File: src/rtl/b_mask_allocator_pkg.sv
// ----------------------------------------------------------------------------
// b_mask_allocator_pkg
//   Shared sizing, state encoding and helpers for the branch-mask allocator.
//   BMA_N   : dispatch width (max branch grants per cycle)
//   BMA_W   : branch-stack depth = number of B-mask tags
//   CNT_W   : width of request/grant counts (0..BMA_N)
//   FREE_W  : width of the free-slot count (0..BMA_W)
// ----------------------------------------------------------------------------
package b_mask_allocator_pkg;

  localparam int BMA_N  = 3;
  localparam int BMA_W  = 4;
  localparam int CNT_W  = $clog2(BMA_N + 1);
  localparam int FREE_W = $clog2(BMA_W + 1);

  typedef logic [BMA_W-1:0] b_mask_t;

  typedef enum logic {
    BMA_RUN     = 1'b0,
    BMA_RECOVER = 1'b1
  } bma_state_e;

  // Number of set bits in a tag vector.
  function automatic logic [FREE_W-1:0] popcount(input logic [BMA_W-1:0] vec);
    logic [FREE_W-1:0] cnt;
    cnt = {FREE_W{1'b0}};
    for (int i = 0; i < BMA_W; i++) begin
      cnt = cnt + {{(FREE_W-1){1'b0}}, vec[i]};
    end
    return cnt;
  endfunction

endpackage

File: src/rtl/b_mask_allocator_psel_lowest_n.sv
// ----------------------------------------------------------------------------
// b_mask_allocator_psel_lowest_n
//   Picks the N lowest-index set bits of a W-bit vector, one-hot per lane.
//   Lane 0 gets the lowest set bit, lane 1 the next, and so on; a lane with
//   no remaining set bit outputs all zeros.
//   vec : candidate bits (free tags)
//   sel : N one-hot selections, lowest index first
// ----------------------------------------------------------------------------
module b_mask_allocator_psel_lowest_n #(
  parameter int W = 4,
  parameter int N = 3
) (
  input  logic [W-1:0]        vec,
  output logic [N-1:0][W-1:0] sel
);

  localparam logic [W-1:0] ONE = {{(W-1){1'b0}}, 1'b1};

  // Peel off the lowest set bit once per lane (x & -x isolates it).
  always_comb begin
    logic [W-1:0] rem;
    rem = vec;
    for (int k = 0; k < N; k++) begin
      sel[k] = rem & (~rem + ONE);
      rem    = rem & ~sel[k];
    end
  end

endmodule

File: src/rtl/b_mask_allocator.sv
// ----------------------------------------------------------------------------
// b_mask_allocator
//   Branch-stack tag allocator. Grants one-hot B-mask tags to up to BMA_N
//   branches per dispatch bundle, records for each live slot the set of older
//   live tags it depends on, frees a tag on correct resolve and squashes the
//   mispredicted branch plus every dependent on mispredict.
//
//   clock            rising-edge clock
//   reset            asynchronous, active-low reset
//   br_req_count     branches in the dispatch bundle (program order)
//   br_grant_count   prefix of requesters granted this cycle (combinational)
//   br_grant_bmm     one-hot tag per granted lane, 0 otherwise (combinational)
//   br_grant_dep     dependency mask to store with each granted branch
//   br_stall         bundle not fully granted
//   resolve_valid    a branch resolves this cycle
//   resolve_bmm      one-hot tag of the resolving branch
//   resolve_mispred  resolving branch mispredicted
//   b_mask           registered set of live tags
//   free_slots       registered count of free tags
//   recovering       registered, high during the one-cycle recovery state
// ----------------------------------------------------------------------------
module b_mask_allocator
  import b_mask_allocator_pkg::*;
(
  input  logic                        clock,
  input  logic                        reset,
  input  logic [CNT_W-1:0]            br_req_count,
  output logic [CNT_W-1:0]            br_grant_count,
  output logic [BMA_N-1:0][BMA_W-1:0] br_grant_bmm,
  output logic [BMA_N-1:0][BMA_W-1:0] br_grant_dep,
  output logic                        br_stall,
  input  logic                        resolve_valid,
  input  logic [BMA_W-1:0]            resolve_bmm,
  input  logic                        resolve_mispred,
  output logic [BMA_W-1:0]            b_mask,
  output logic [FREE_W-1:0]           free_slots,
  output logic                        recovering
);

  // Registered state
  b_mask_t                 b_mask_q, b_mask_d;
  logic [BMA_W-1:0][BMA_W-1:0] dep_q, dep_d;
  bma_state_e              state_q, state_d;
  logic [FREE_W-1:0]       free_slots_q, free_slots_d;
  logic                    recovering_q;
  // Low for the first cycle after reset release so that cycle grants nothing.
  logic                    run_en_q;

  // Resolve decode
  b_mask_t res_hit_s;
  logic    res_live_s;
  logic    mispred_s;
  b_mask_t squash_s;
  b_mask_t clear_s;

  // Grant path
  b_mask_t                     free_s;
  logic [BMA_N-1:0][BMA_W-1:0] sel_s;
  logic                        grant_en_s;
  logic [FREE_W-1:0]           avail_s;
  logic [FREE_W-1:0]           req_ext_s;
  logic [CNT_W-1:0]            grant_count_s;
  logic [BMA_N-1:0][BMA_W-1:0] grant_bmm_s;
  logic [BMA_N-1:0][BMA_W-1:0] grant_dep_s;
  b_mask_t                     grant_set_s;
  b_mask_t                     older_s;
  logic                        stall_s;

  assign free_s = ~b_mask_q;

  b_mask_allocator_psel_lowest_n #(
    .W (BMA_W),
    .N (BMA_N)
  ) u_psel (
    .vec (free_s),
    .sel (sel_s)
  );

  // Decode the resolving tag and build the set of slots to clear.
  always_comb begin
    if (resolve_valid) begin
      res_hit_s = resolve_bmm & b_mask_q;
    end else begin
      res_hit_s = {BMA_W{1'b0}};
    end
    res_live_s = |res_hit_s;
    mispred_s  = res_live_s & resolve_mispred;
    // A slot is squashed if it is the mispredicted tag or depends on it.
    for (int s = 0; s < BMA_W; s++) begin
      squash_s[s] = res_hit_s[s] | (|(dep_q[s] & res_hit_s));
    end
    if (mispred_s) begin
      clear_s = squash_s;
    end else begin
      clear_s = res_hit_s;
    end
  end

  // Combinational grant: lowest free tags to the oldest requesters.
  always_comb begin
    b_mask_t acc;
    grant_en_s = reset & run_en_q & (state_q == BMA_RUN) & ~mispred_s;
    avail_s    = popcount(free_s);
    req_ext_s  = {{(FREE_W-CNT_W){1'b0}}, br_req_count};
    if (!grant_en_s) begin
      grant_count_s = {CNT_W{1'b0}};
    end else if (req_ext_s <= avail_s) begin
      grant_count_s = br_req_count;
    end else begin
      grant_count_s = avail_s[CNT_W-1:0];
    end
    // A correctly resolving tag is gone next cycle, so new branches must not depend on it.
    older_s = b_mask_q & ~res_hit_s;
    acc     = {BMA_W{1'b0}};
    for (int k = 0; k < BMA_N; k++) begin
      if (CNT_W'(k) < grant_count_s) begin
        grant_bmm_s[k] = sel_s[k];
        grant_dep_s[k] = older_s | acc;
      end else begin
        grant_bmm_s[k] = {BMA_W{1'b0}};
        grant_dep_s[k] = {BMA_W{1'b0}};
      end
      acc = acc | grant_bmm_s[k];
    end
    grant_set_s = acc;
    stall_s     = reset & (br_req_count > grant_count_s);
  end

  assign br_grant_count = grant_count_s;
  assign br_grant_bmm   = grant_bmm_s;
  assign br_grant_dep   = grant_dep_s;
  assign br_stall       = stall_s;

  // Next-state: clear resolved/squashed slots, then install new grants.
  always_comb begin
    b_mask_d = (b_mask_q & ~clear_s) | grant_set_s;
    for (int s = 0; s < BMA_W; s++) begin
      if (clear_s[s]) begin
        dep_d[s] = {BMA_W{1'b0}};
      end else begin
        dep_d[s] = dep_q[s] & ~clear_s;
      end
    end
    // Granted slots were free, so they never collide with cleared slots.
    for (int k = 0; k < BMA_N; k++) begin
      for (int s = 0; s < BMA_W; s++) begin
        dep_d[s] = grant_bmm_s[k][s] ? grant_dep_s[k] : dep_d[s];
      end
    end
    if (mispred_s) begin
      state_d = BMA_RECOVER;
    end else begin
      state_d = BMA_RUN;
    end
    free_slots_d = popcount(~b_mask_d);
  end

  // State registers and FSM with registered status outputs.
  always_ff @(posedge clock or negedge reset) begin
    if (!reset) begin
      b_mask_q     <= {BMA_W{1'b0}};
      dep_q        <= {(BMA_W*BMA_W){1'b0}};
      state_q      <= BMA_RUN;
      free_slots_q <= FREE_W'(BMA_W);
      recovering_q <= 1'b0;
      run_en_q     <= 1'b0;
    end else begin
      b_mask_q     <= b_mask_d;
      dep_q        <= dep_d;
      state_q      <= state_d;
      free_slots_q <= free_slots_d;
      recovering_q <= (state_d == BMA_RECOVER);
      run_en_q     <= 1'b1;
    end
  end

  assign b_mask     = b_mask_q;
  assign free_slots = free_slots_q;
  assign recovering = recovering_q;

endmodule
File: config.mk
export PLATFORM = ihp-sg13g2
export DESIGN_NAME = b_mask_allocator
export DESIGN_NICKNAME = d
export VERILOG_FILES = /design/src/rtl/b_mask_allocator_pkg.sv /design/src/rtl/b_mask_allocator_psel_lowest_n.sv /design/src/rtl/b_mask_allocator.sv
export SDC_FILE = /design/constraint.sdc
export NUM_CORES = 1
export LEC_CHECK = 0
export ABC_CLOCK_PERIOD_IN_PS = 1400
export BUFFER_PORTS_ARGS = -buffer_cell sg13g2_buf_2
export CAP_MARGIN = 5
export CORE_UTILIZATION = 51
export CTS_BUF_LIST = sg13g2_buf_4
export CTS_CLUSTER_SIZE = 6
export DETAILED_ROUTE_END_ITERATION = 10
export PLACE_DENSITY_LB_ADDON = 0.05
export SLEW_MARGIN = 30
export SYNTH_ARGS = -nofsm -noshare
export SYNTH_HDL_FRONTEND = slang
export SYNTH_SLANG_ARGS = --single-unit
File: constraint.sdc
create_clock -name clock -period 1.4 [get_ports clock]
set_clock_uncertainty 0.2 [all_clocks]
set_input_delay 0.07 -clock clock [delete_from_list [all_inputs] [get_ports clock]]
set_output_delay 0.07 -clock clock [all_outputs]
set_load 0.02 [all_outputs]
### After elaboration in Yosys (flattened, before gate mapping)

Cells that the tools add are included.

| storage, ports and cells | value |
|---|---|
| bits in registers | 25 |
| input bits | 10 |
| output and inout bits | 35 |
| logic and storage cells | 95 |

| operators by class | value |
|---|---|
| add/sub/neg operators | 9 |
| magnitude comparators | 5 |
| mux-type cells | 27 |
| bitwise logic cells | 41 |
| reduce and logical (&&, ||, !) cells | 5 |

Operators with widths:

| cell | number |
|---|---|
| $mux W4 | 24 |
| $and A4 B4 Y4 | 16 |
| $not A4 Y4 | 9 |
| $or A4 B4 Y4 | 5 |
| $reduce_or A4 Y1 | 5 |
| $add A4 B1 Y4 const B | 3 |
| $add A2 B1 Y3 | 2 |
| $add A3 B1 Y3 | 2 |
| $and A1 B1 Y1 | 5 |
| $add A1 B1 Y2 | 2 |
| $lt A1 B2 Y1 const A | 2 |
| $mux W2 | 2 |
| $or A1 B1 Y1 | 4 |
| $le A2 B3 Y1 | 1 |
| $gt A2 B2 Y1 | 1 |
| $lt A2 B2 Y1 const A | 1 |
| $not A1 Y1 | 2 |
| $mux W1 | 1 |

### Longest topological paths before layout

Gate-level depths: netlist of the first run.

| logic depth | value |
|---|---|
| depth after elaboration | 21 |
| depth in mapped cells | 11 |
| depth with buffers taken out | 9 |

### Modules after synthesis

A second synthesis of the first run with hierarchy kept.

| second synthesis, totals | value |
|---|---|
| cells, all modules | 284 |
| area total of the unflattened synthesis | 3,526.7 um^2 |

By module, submodules not included:

| module | instances | cells each | area an instance (um^2) |
|---|---|---|---|
| b_mask_allocator | 1 | 261 | 3,307.2 |
| b_mask_allocator_psel_lowest_n | 1 | 23 | 219.5 |

### Least setup slack after synthesis of the first run

OpenSTA, ideal clock, no wires.

| timing | value |
|---|---|
| kind | flip-flop to flip-flop |
| from | register b_mask_q[0], in the netlist b_mask[0] |
| to | register dep_q[11] in the netlist's numbering |
| arrival time | 1,405 ps |
| slack | -323 ps |
| cell stages (with the launch flop) | 10 |
| buffers on the path | 2 |
| path through | dfrbpq_1 -> buf_8 -> a22oi_1 -> a21o_2 -> buf_8 -> nand2_2 -> nor4_2 -> nor2_1 -> nor2b_1 -> a21o_1 |

RTL lines:

| item | line | source |
|---|---|---|
| from (decl) | b_mask_allocator.sv:41 | `b_mask_t b_mask_q, b_mask_d;` |
| from (signal assigned) | b_mask_allocator.sv:161 | `b_mask_q <= {BMA_W{1'b0}};` |
| from (signal assigned) | b_mask_allocator.sv:168 | `b_mask_q <= b_mask_d;` |
| to (signal assigned) | b_mask_allocator.sv:162 | `dep_q <= {(BMA_W*BMA_W){1'b0}};` |
| to (signal assigned) | b_mask_allocator.sv:169 | `dep_q <= dep_d;` |
| to (decl) | b_mask_allocator.sv:42 | `logic [BMA_W-1:0][BMA_W-1:0] dep_q, dep_d;` |

==> flow_summary.yaml, run 1 <==
global_route:
  grt_usage_pct: 11.7
  overflow: 0
  grt_max_degree: 9
  antenna_found_initial: 0
  grt_pass1_vias: 2593
  grt_pass1_wl_mm: 16.5
clock_network:
  clockBufferDepth: 2
  clock_latency_ns: 0.21
  cts_tree: "done"
  cts.sink_count: 21
  clkTransAtPathRegs_ns: 0.06
  numCtsBuffers: 5
  htreeDepth: 2
  hold_buffers: 0
  root_buffer: "buf_4"
finish:
  num_antenna_cells: 0
  synthToLayoutAreaGrowth_pct: 71.1
  final_nets: 437
  final_common_cell: "buf_1"
  n_fill_cell: 153
  seqCellArea_um2: 1040
  fin_util_pct: 90.7
  multi_input_area_um2: 1900
  drive_above_1_share_pct: 37.9
  fin_cells: 428
  most-common-layout-cells: "buf_1, buf_2, buf_8"
route:
  num_vias: 3022
  first_pass_iters: 5
  viasPerCell: 7.06
  avgRoutedWirePerCell_um: 32.6
  wl_mm: 14.0
  drcViolationCount: 0
  final_antenna_net_count: 0
  first_iter_violations: 338
die:
  core_um2: 5840
  num_rows: 20
  die_area_um2: 12700
  fp.dieW_um: 113
  taps: 0
  pin_count: 45
  die_y_um: 113
  start_util_pct: 53.0
timing:
  min_period_ns: 1.89
  holdWs_ns: 0.0980
  drv_fanout: 0
  setup_viol: 43
  period_share_pct: 135
  rsz0062_at_grt: "true"
  setup_slack_ns: -0.487
  drv_slew: 0
  fmax_mhz: 530
  hold_viol: 0
  setup-tns-final_ns: -15.00
  relSlewSlack_pct: 83.7
  tightest_slew_ns: 0.409
placed_design:
  placedCellCount: 367
  post-place-ws_ns: -0.300
  dp.final_hpwl_mm: 7.30
  io_buffers: 41
  gp_congestion: 0.524
synthesis:
  yosys_warnings: 1
  ys_ff_latch: 21
  netlist_instances: 233
  ys_seq_area_share_pct: 33.2
  avgSynthCellArea_um2: 13.3
  synth.distinct_cells: 36
  syn_area_um2: 3100
critical_path:
  arrival_ns: 1.76
  rrSetupSlack_ns: -0.49
  crit_cells: 11
  cp_top_family: "compound AO/OA/AOI/OAI gates"
  rr_startpoint: "b_mask[1]"
  r2r_cells: 11
  crit_fanout: 7
  cpMaxStageDelayCell: "dfrbpq_2"
  worstSetupEndpointType: "register"
  critPathMaxStageDelay_ns: 0.23
  reg2reg_to: "dep_q[8]"
  path_cells: "buf_1 -> a22oi_1 -> a21o_2 -> inv_4 -> buf_1 -> a22oi_1 -> buf_2 -> nand4_1 -> nor2_1 -> a221oi_1 -> a21oi_1"
  critPathKind: "register to register"
  start_kind: "register"
  worst-path-buf-inv: 4
  required_ns: 1.27
status:
  violations: "negative setup slack"
  status: "finished with violations"
run:
  cap_violations: 0
pwr:
  p_leak_nw: 98.4
  p_per_area_nw_per_um2: 611
  irDropWorstVdd_v: 0.0108
worst_hold_path:
  min_path_type: "primary input to asynchronous set/reset pin"
cell families after synthesis:
| kind of cell | Yosys count | share of synthesized area, % |
|---|---|---|
| flops | 21 | 33.2 |
| other cells | 2 | 0.469 |
| simple gates | 119 | 36.1 |
| buf+inv | 32 | 9.20 |
| xor+xnor | 6 | 2.81 |
| compound gates | 53 | 18.2 |
per-layer routing:
metal | routed length, um | GRT usage (%) | vias to the layer above
Metal5 | 167 | 0 | -
Metal4 | 2910 | 1.82 | 46
Metal3 | 5440 | 17.6 | 388
Metal2 | 5460 | 28.9 | 1367
Metal1 | - | - | 1221
area by class of cell:
type | instances | share of cell area, %
timing repair buffer | 200 | 39.9
multi-input combinational | 178 | 35.9
sequential | 21 | 19.6
inverter | 17 | 2.33
clock buffer | 5 | 1.37
tie | 4 | 0.548
clock inverter | 3 | 0.308
Yosys cell counts:
master	number	area, um2
nor4_1	3	32.7
buf_2	5	45.4
nor2_2	3	32.7
and2_1	11	99.8
inv_4	2	21.8
dfrbpq_1	21	1030
nor4_2	3	65.3
or2_1	4	36.3
tiehi	1	7.26
a21oi_1	14	127
xor2_1	3	43.5
nand2_1	24	174
a22oi_1	11	119
a221oi_1	5	72.6
buf_8	3	70.8
buf_4	2	29.0
buf_1	5	36.3
nor2b_1	6	54.4
and3_2	1	12.7
or3_1	3	38.1
nand3b_1	1	12.7
a21o_1	5	63.5
a21o_2	1	14.5
xnor2_1	3	43.5
nand2_2	1	10.9
nor2_1	19	138
inv_1	15	81.6
and3_1	3	38.1
tielo	1	7.26
a21oi_2	2	29.0
or3_2	1	14.5
nor3_1	9	81.6
nand4_1	13	142
nor3_2	1	16.3
o21ai_1	15	136
nand3_1	13	118
registers in the layout, indices dropped and copies added (netlist names):
signal,count
dep_q,12
b_mask,4
free_slots,3
recovering,1
run_en_q,1
worst max path at each step:
stage	from	endpoint	slack, ns
finish	b_mask[1]	dep_q[8]	-0.49
detailed placement	b_mask[1]	free_slots[0]	-0.30
CTS	b_mask[2]	br_grant_bmm[6]	-0.29
global placement	b_mask[1]	free_slots[1]	-0.21
global route	b_mask[1]	free_slots[1]	-0.54
floorplan	b_mask[0]	free_slots[0]	-0.24
through the flow:
stage	instance area, um2	total power [mW]
2_1_floorplan	3170	1.93
3_3_place_gp	4210	2.38
3_5_place_dp	4210	2.41
4_1_cts	5040	2.93
5_1_grt	5300	3.35
6_report	5300	3.24
power breakdown:
group,total (mW),internal [mW],switching [mW]
Sequential,1.22,1.10,0.119
Combinational,1.71,0.758,0.954
Clock,0.307,0.139,0.168
Total,3.24,2.00,1.24
worst reg2reg max path, stage delays in order (launching register included):
cell,delay (ns)
dfrbpq_2,0.23
buf_1,0.10
a22oi_1,0.11
a21o_2,0.20
inv_4,0.08
buf_1,0.10
a22oi_1,0.13
buf_2,0.14
nand4_1,0.14
nor2_1,0.12
a221oi_1,0.08
a21oi_1,0.14
repair_timing:
action                     in CTS  in global routing
setup endpoints to repair      41                 43
pin swaps                      43                 27
setup buffers                  46                 21
gates resized for setup        71                 33
No activity file was read; power rests on OpenSTA's default activity.
==> run 2, diff against run 1 <==
--- a/config.mk
+++ b/config.mk
@@ -8,7 +8,7 @@
 export ABC_CLOCK_PERIOD_IN_PS = 1400
 export BUFFER_PORTS_ARGS = -buffer_cell sg13g2_buf_2
 export CAP_MARGIN = 5
-export CORE_UTILIZATION = 51
+export CORE_UTILIZATION = 52
 export CTS_BUF_LIST = sg13g2_buf_4
 export CTS_CLUSTER_SIZE = 6
 export DETAILED_ROUTE_END_ITERATION = 10
@@ -16,4 +16,5 @@
 export SLEW_MARGIN = 30
 export SYNTH_ARGS = -nofsm -noshare
 export SYNTH_HDL_FRONTEND = slang
+export SYNTH_HIERARCHICAL = 1
 export SYNTH_SLANG_ARGS = --single-unit
==> run 2 against run 1 <==
The run still ends with negative setup slack unresolved. Global-route usage rose by 0.77 points. Flip-flop and latch count did not move. Non-clock buffer count rose by 4. Sequential power rose by 5%. Cell area rose by 14%. Cell count rose by 12%. Register-to-register slack improved by 0.05 ns. Worst hold slack improved by 0.019 ns.
==> flow_summary.yaml, run 2 <==
status:
  status: "finished with violations"
  violations: "negative setup slack"
placed_design:
  gp_congestion: 0.530
  dpl-instance-area_um2: 4770
  io_buffers: 41
  placedCellCount: 422
  dp.final_hpwl_mm: 8.61
  post-place-ws_ns: -0.311
critical_path:
  worstSetupEndpointType: "register"
  critPathKind: "register to register"
  start_kind: "register"
  arrival_ns: 1.72
  required_ns: 1.28
  crit_fanout: 7
global_route:
  grt_max_degree: 9
  grt_pass1_wl_mm: 19.2
  gr-usage-metal3_pct: 17.8
  grt_most_used_layer: "Metal2"
  grt_usage_pct: 12.4
  grt_pass1_vias: 2844
  overflow: 0
  antenna_found_initial: 0
  grt_use_metal4_pct: 2.55
  gr-usage-metal2_pct: 31.4
run:
  cap_violations: 0
clock_network:
  cts.sink_count: 21
  htreeDepth: 2
  clock_latency_ns: 0.20
  numCtsBuffers: 5
  root_buffer: "buf_4"
  cts_tree: "done"
  clockBufferDepth: 2
  clkTransAtPathRegs_ns: 0.05
die:
  pin_count: 45
  die_y_um: 117
  num_rows: 21
  fp.dieW_um: 117
  core_um2: 6520
  taps: 0
  die_area_um2: 13800
  start_util_pct: 54.1
pwr:
  comb_power_share_pct: 65.2
  intPower_mw: 2.60
  clkPwrFrac_pct: 6.4
  seqPwrFrac_pct: 28.4
  irDropWorstVdd_v: 0.00610
  switching_share_pct: 42.4
  p_switching_mw: 1.91
  p_leak_nw: 106
  p_per_area_nw_per_um2: 749
timing:
  setup_viol: 43
  setup_slack_ns: -0.440
  period_share_pct: 131
  fmax_mhz: 543
  relSlewSlack_pct: 88.4
  min_period_ns: 1.84
  rsz0062_at_grt: "true"
  drv_slew: 0
  hold_viol: 0
  drv_fanout: 0
  tightest_slew_ns: 0.290
finish:
  fin_util_pct: 92.4
  drive_above_1_share_pct: 35.3
  fin_cells: 479
  largest_reg_flops: 12
  num_antenna_cells: 0
  design_area_um2: 6020
  top_register: "dep_q"
  synthToLayoutAreaGrowth_pct: 70.7
  final_common_cell: "buf_1"
  most-common-layout-cells: "buf_1, buf_2, buf_8"
  final_nets: 488
route:
  final_antenna_net_count: 0
  wl_mm: 16.0
  avgRoutedWirePerCell_um: 33.4
  num_vias: 3414
  first_pass_iters: 5
  viasPerCell: 7.13
  first_iter_violations: 426
  drcViolationCount: 0
synthesis:
  syn_area_um2: 3530
  synth_area_leaders: "dfrbpq_1, nand4_1, nand3_1"
  synth.top_cell.area_share_pct: 29.2
  synth.distinct_cells: 38
  ys_ff_latch: 21
  avgSynthCellArea_um2: 12.4
  synth.cells.most_frequent: "nor2_1, nand2_1, nand3_1, dfrbpq_1, nand4_1"
  yosysMostFrequentCell: "nor2_1"
  yosys_warnings: 4
  synth_top_area_cell: "dfrbpq_1"
  synth_ff_type: "dfrbpq_1"
  ys_seq_area_share_pct: 29.2
  netlist_instances: 284
worst_hold_path:
  min_path_type: "primary input to asynchronous set/reset pin"
run 2: layer usage:
| metal | part of all wire (%) | vias to the layer above | routed length (um) |
|---|---|---|---|
| Metal3 | 38 | 444 | 6040 |
| Metal4 | 20 | 35 | 3250 |
| Metal2 | 41 | 1528 | 6560 |
| Metal1 | - | 1407 | - |
| Metal5 | 1.1 | - | 170 |
run 2: logic make-up after synthesis:
group / count (synthesis) / share of synthesized area, %
AOI/OAI and AO/OA: 58 / 16.6
xor gates and xnor gates: 5 / 2.06
buffers and inverters: 40 / 8.95
DFF: 21 / 29.2
muxes: 2 / 1.03
other: 2 / 0.412
and+or+nand+nor: 156 / 41.8
run 2: path summary, 6_finish.rpt:
path | start | cells past startpoint | slack, ns | to
worst max-delay path | b_mask[1] | 10 | -0.44 | free_slots[1]
worst min-delay path | reset | 2 | 0.12 | dep_q[4]
worst max register to register | b_mask[1] | 10 | -0.44 | free_slots[1]
worst min register to register | dep_q[8] | 2 | 0.14 | dep_q[8]
max in group asynchronous | reset | 4 | 0.30 | free_slots[2]
min in group clock | br_req_count[0] | 6 | 0.13 | dep_q[13]
run 2: worst max-delay path, stage by stage (launching register included):
cell and delay [ns]:
dfrbpq_2 0.23, a22oi_1 0.12, a21o_2 0.20, buf_4 0.11
buf_1 0.08, nand2_1 0.07, nor2b_2 0.17, nand3_1 0.17
buf_8 0.13, or3_1 0.15, and3_1 0.08
run 2: through the flow:
stage,hold WS (ns),total power [mW],TNS (ns)
floorplan,-0.0330,2.50,-2.87
global placement,0.0993,3.24,-3.96
detailed placement,0.107,3.30,-4.80
CTS,0.0988,3.91,-6.84
global route,0.121,4.69,-15.09
finish,0.117,4.51,-12.63
run 2: cell type report:
class | instances | area [um2]
Sequential cell | 21 | 1040
Clock buffer | 5 | 72.6
Inverter | 21 | 181
Timing Repair Buffer | 204 | 2320
Clock inverter | 3 | 16.3
Fill cell | 172 | 495
Multi-Input combinational cell | 221 | 2370
Tie cell | 4 | 29.0
run 2: power groups by stage:
stage,Clock [mW],Sequential (mW),Combinational [mW]
2_1_floorplan,0,1.28,1.21
3_3_place_gp,0,1.26,1.99
3_5_place_dp,0,1.26,2.04
4_1_cts,0.276,1.25,2.39
5_1_grt,0.309,1.30,3.09
6_report,0.289,1.28,2.94
run 2: repair_timing:
item / CTS / global route
pin swaps: 35 / 17
hold buffers: 1 / 0
setup buffers: 41 / 16
resized for setup: 74 / 47
hold endpoints to repair: 1 / 0
endpoints found under the setup margin: 43 / 43
==> run 3, diff against run 2 <==
--- a/config.mk
+++ b/config.mk
@@ -5,10 +5,10 @@
 export SDC_FILE = /design/constraint.sdc
 export NUM_CORES = 1
 export LEC_CHECK = 0
-export ABC_CLOCK_PERIOD_IN_PS = 1400
+export ABC_CLOCK_PERIOD_IN_PS = 2300
 export BUFFER_PORTS_ARGS = -buffer_cell sg13g2_buf_2
 export CAP_MARGIN = 5
-export CORE_UTILIZATION = 52
+export CORE_UTILIZATION = 60
 export CTS_BUF_LIST = sg13g2_buf_4
 export CTS_CLUSTER_SIZE = 6
 export DETAILED_ROUTE_END_ITERATION = 10
==> constraint.sdc (replaced) <==
create_clock -name clock -period 2.3 [get_ports clock]
set_clock_uncertainty 0.2 [all_clocks]
set_input_delay 0.115 -clock clock [delete_from_list [all_inputs] [get_ports clock]]
set_output_delay 0.115 -clock clock [all_outputs]
set_load 0.02 [all_outputs]
==> run 3 against run 2 <==
The flow now finishes without violations. Die area fell by 9.5%. Sequential share of layout area rose by 8.4 points. Combinational power fell by 67%. Routed wire length fell by 42%. Largest cell class unchanged. Highest routed layer unchanged.
==> flow_summary.yaml, run 3 (same netlist as run 2, synthesis figures left out) <==
clock_network:
  root_buffer: "buf_4"
  htreeDepth: 2
  cts_tree: "done"
  clockBufferDepth: 2
  cts.sink_count: 21
  clkTransAtPathRegs_ns: 0.05
  clock_latency_ns: 0.19
  numCtsBuffers: 5
pwr:
  p_leak_nw: 111
  intPower_mw: 1.12
  p_switching_mw: 0.785
  p_per_area_nw_per_um2: 476
  finalPower_mw: 1.91
  comb_power_share_pct: 50.6
  switching_share_pct: 41.1
  irDropWorstVdd_v: 0.00324
  clkPwrFrac_pct: 9.1
  seqPwrFrac_pct: 40.4
die:
  num_rows: 19
  core_um2: 5480
  pin_count: 45
  fp.dieW_um: 112
  start_util_pct: 64.3
  die_y_um: 112
  taps: 0
  die_area_um2: 12500
finish:
  fin_util_pct: 73.2
  largest_reg_flops: 12
  num_antenna_cells: 0
  top_register: "dep_q"
  final_common_cell: "buf_2"
  drive_above_1_share_pct: 17.3
  synthToLayoutAreaGrowth_pct: 13.7
  most-common-layout-cells: "buf_2, nor2_1, nand2_1, buf_1, nand3_1"
  final_nets: 351
  fin_cells: 342
placed_design:
  placedCellCount: 334
  io_buffers: 41
  dp.final_hpwl_mm: 7.46
  gp_congestion: 0.525
run:
  cap_violations: 0
global_route:
  grt_pass1_wl_mm: 14.4
  gr-usage-metal2_pct: 25.2
  grt_pass1_vias: 2233
  grt_use_metal4_pct: 0.925
  grt_usage_pct: 10.4
  grt_max_degree: 9
  gr-usage-metal3_pct: 16.4
  grt_most_used_layer: "Metal2"
  antenna_found_initial: 0
  overflow: 0
critical_path:
  cp_top_family: "simple AND/OR/NAND/NOR gates"
  path_cells: "buf_1 -> or2_1 -> a221oi_1 -> nand4_1 -> inv_2 -> nor3_1 -> nor2_1 -> buf_2"
  cpMaxStageDelayCell: "nand4_1"
  crit_fanout: 8
  worst-path-buf-inv: 3
  r2r_cells: 11
  critPathMaxStageDelay_ns: 0.34
  arrival_ns: 1.84
  start_kind: "register"
  critPathKind: "register to output port"
  crit_cells: 8
  worstSetupEndpointType: "output port"
  required_ns: 1.99
timing:
  fmax_mhz: 463
  tightest_slew_ns: 0.437
  relSlewSlack_pct: 82.6
  drv_slew: 0
  min_period_ns: 2.16
  hold_viol: 0
  period_share_pct: 93.9
  drv_fanout: 0
  rsz0062_at_grt: "true"
  setup_viol: 0
route:
  final_antenna_net_count: 0
  viasPerCell: 7.11
  drcViolationCount: 0
  first_iter_violations: 300
  first_pass_iters: 5
  avgRoutedWirePerCell_um: 26.9
  wl_mm: 9.22
  num_vias: 2431
status:
  status: "complete, no violations"
worst_hold_path:
  min_path_type: "primary input to asynchronous set/reset pin"
run 3: layer usage:
metal   vias up  wire [um]
Metal5        -         55
Metal4        9        953
Metal3      191       4250
Metal2     1100       3950
Metal1     1131          -
run 3: cell type report:
type | instances | area, um2
Timing Repair Buffer | 67 | 562
Tie cell | 4 | 29.0
Sequential cell | 21 | 1030
Fill cell | 290 | 1470
Clock inverter | 3 | 16.3
Clock buffer | 5 | 72.6
Inverter | 21 | 129
Multi-Input combinational cell | 221 | 2170
run 3: final timing paths:
check | slack [ns] | start | endpoint
max reg2reg | 0.16 | b_mask[1] | free_slots[1]
max | 0.14 | b_mask[0] | br_grant_dep[10]
min | 0.1 | reset | run_en_q
min reg2reg | 0.14 | dep_q[8] | dep_q[8]
max in group asynchronous | 1.34 | reset | recovering
min in group clock | 0.10 | br_req_count[0] | dep_q[9]
run 3: what timing repair did:
action | CTS | global route
setup buffers | 0 | 0
hold buffers | 0 | 0
setup endpoints to repair | 0 | 2
gates resized for setup | 0 | 1
run 3: metrics by stage:
| stage | TNS [ns] | cell area, um2 | hold WS, ns | worst slack (ns) |
|---|---|---|---|---|
| final | 0 | 4010 | 0.0961 | 0.141 |
| after global routing | -0.0367 | 4010 | 0.109 | -0.0264 |
| after global placement | 0 | 3920 | 0.131 | 0.320 |
| after floorplan | 0 | 3540 | 0.0120 | 0.331 |
| after CTS | 0 | 4010 | 0.0790 | 0.166 |
| after detailed placement | 0 | 3920 | 0.126 | 0.236 |
run 3: power groups by stage:
stage          sequential, mW  clock (mW)  combinational [mW]
6_report                0.771       0.173               0.966
5_1_grt                 0.780       0.189                1.05
4_1_cts                 0.768       0.174               0.944
3_5_place_dp            0.774           0               0.938
3_3_place_gp            0.776           0               0.923
2_1_floorplan           0.768           0               0.666
run 3: worst reg2reg max path, stage by stage, from the launching register on:
cell and delay, ns:
dfrbpq_1 0.24, buf_2 0.15, inv_1 0.14, nor4_1 0.24
inv_1 0.11, nor4_1 0.21, nand2_2 0.13, inv_1 0.11
or4_1 0.18, or2_1 0.12, or3_1 0.09, and3_1 0.11
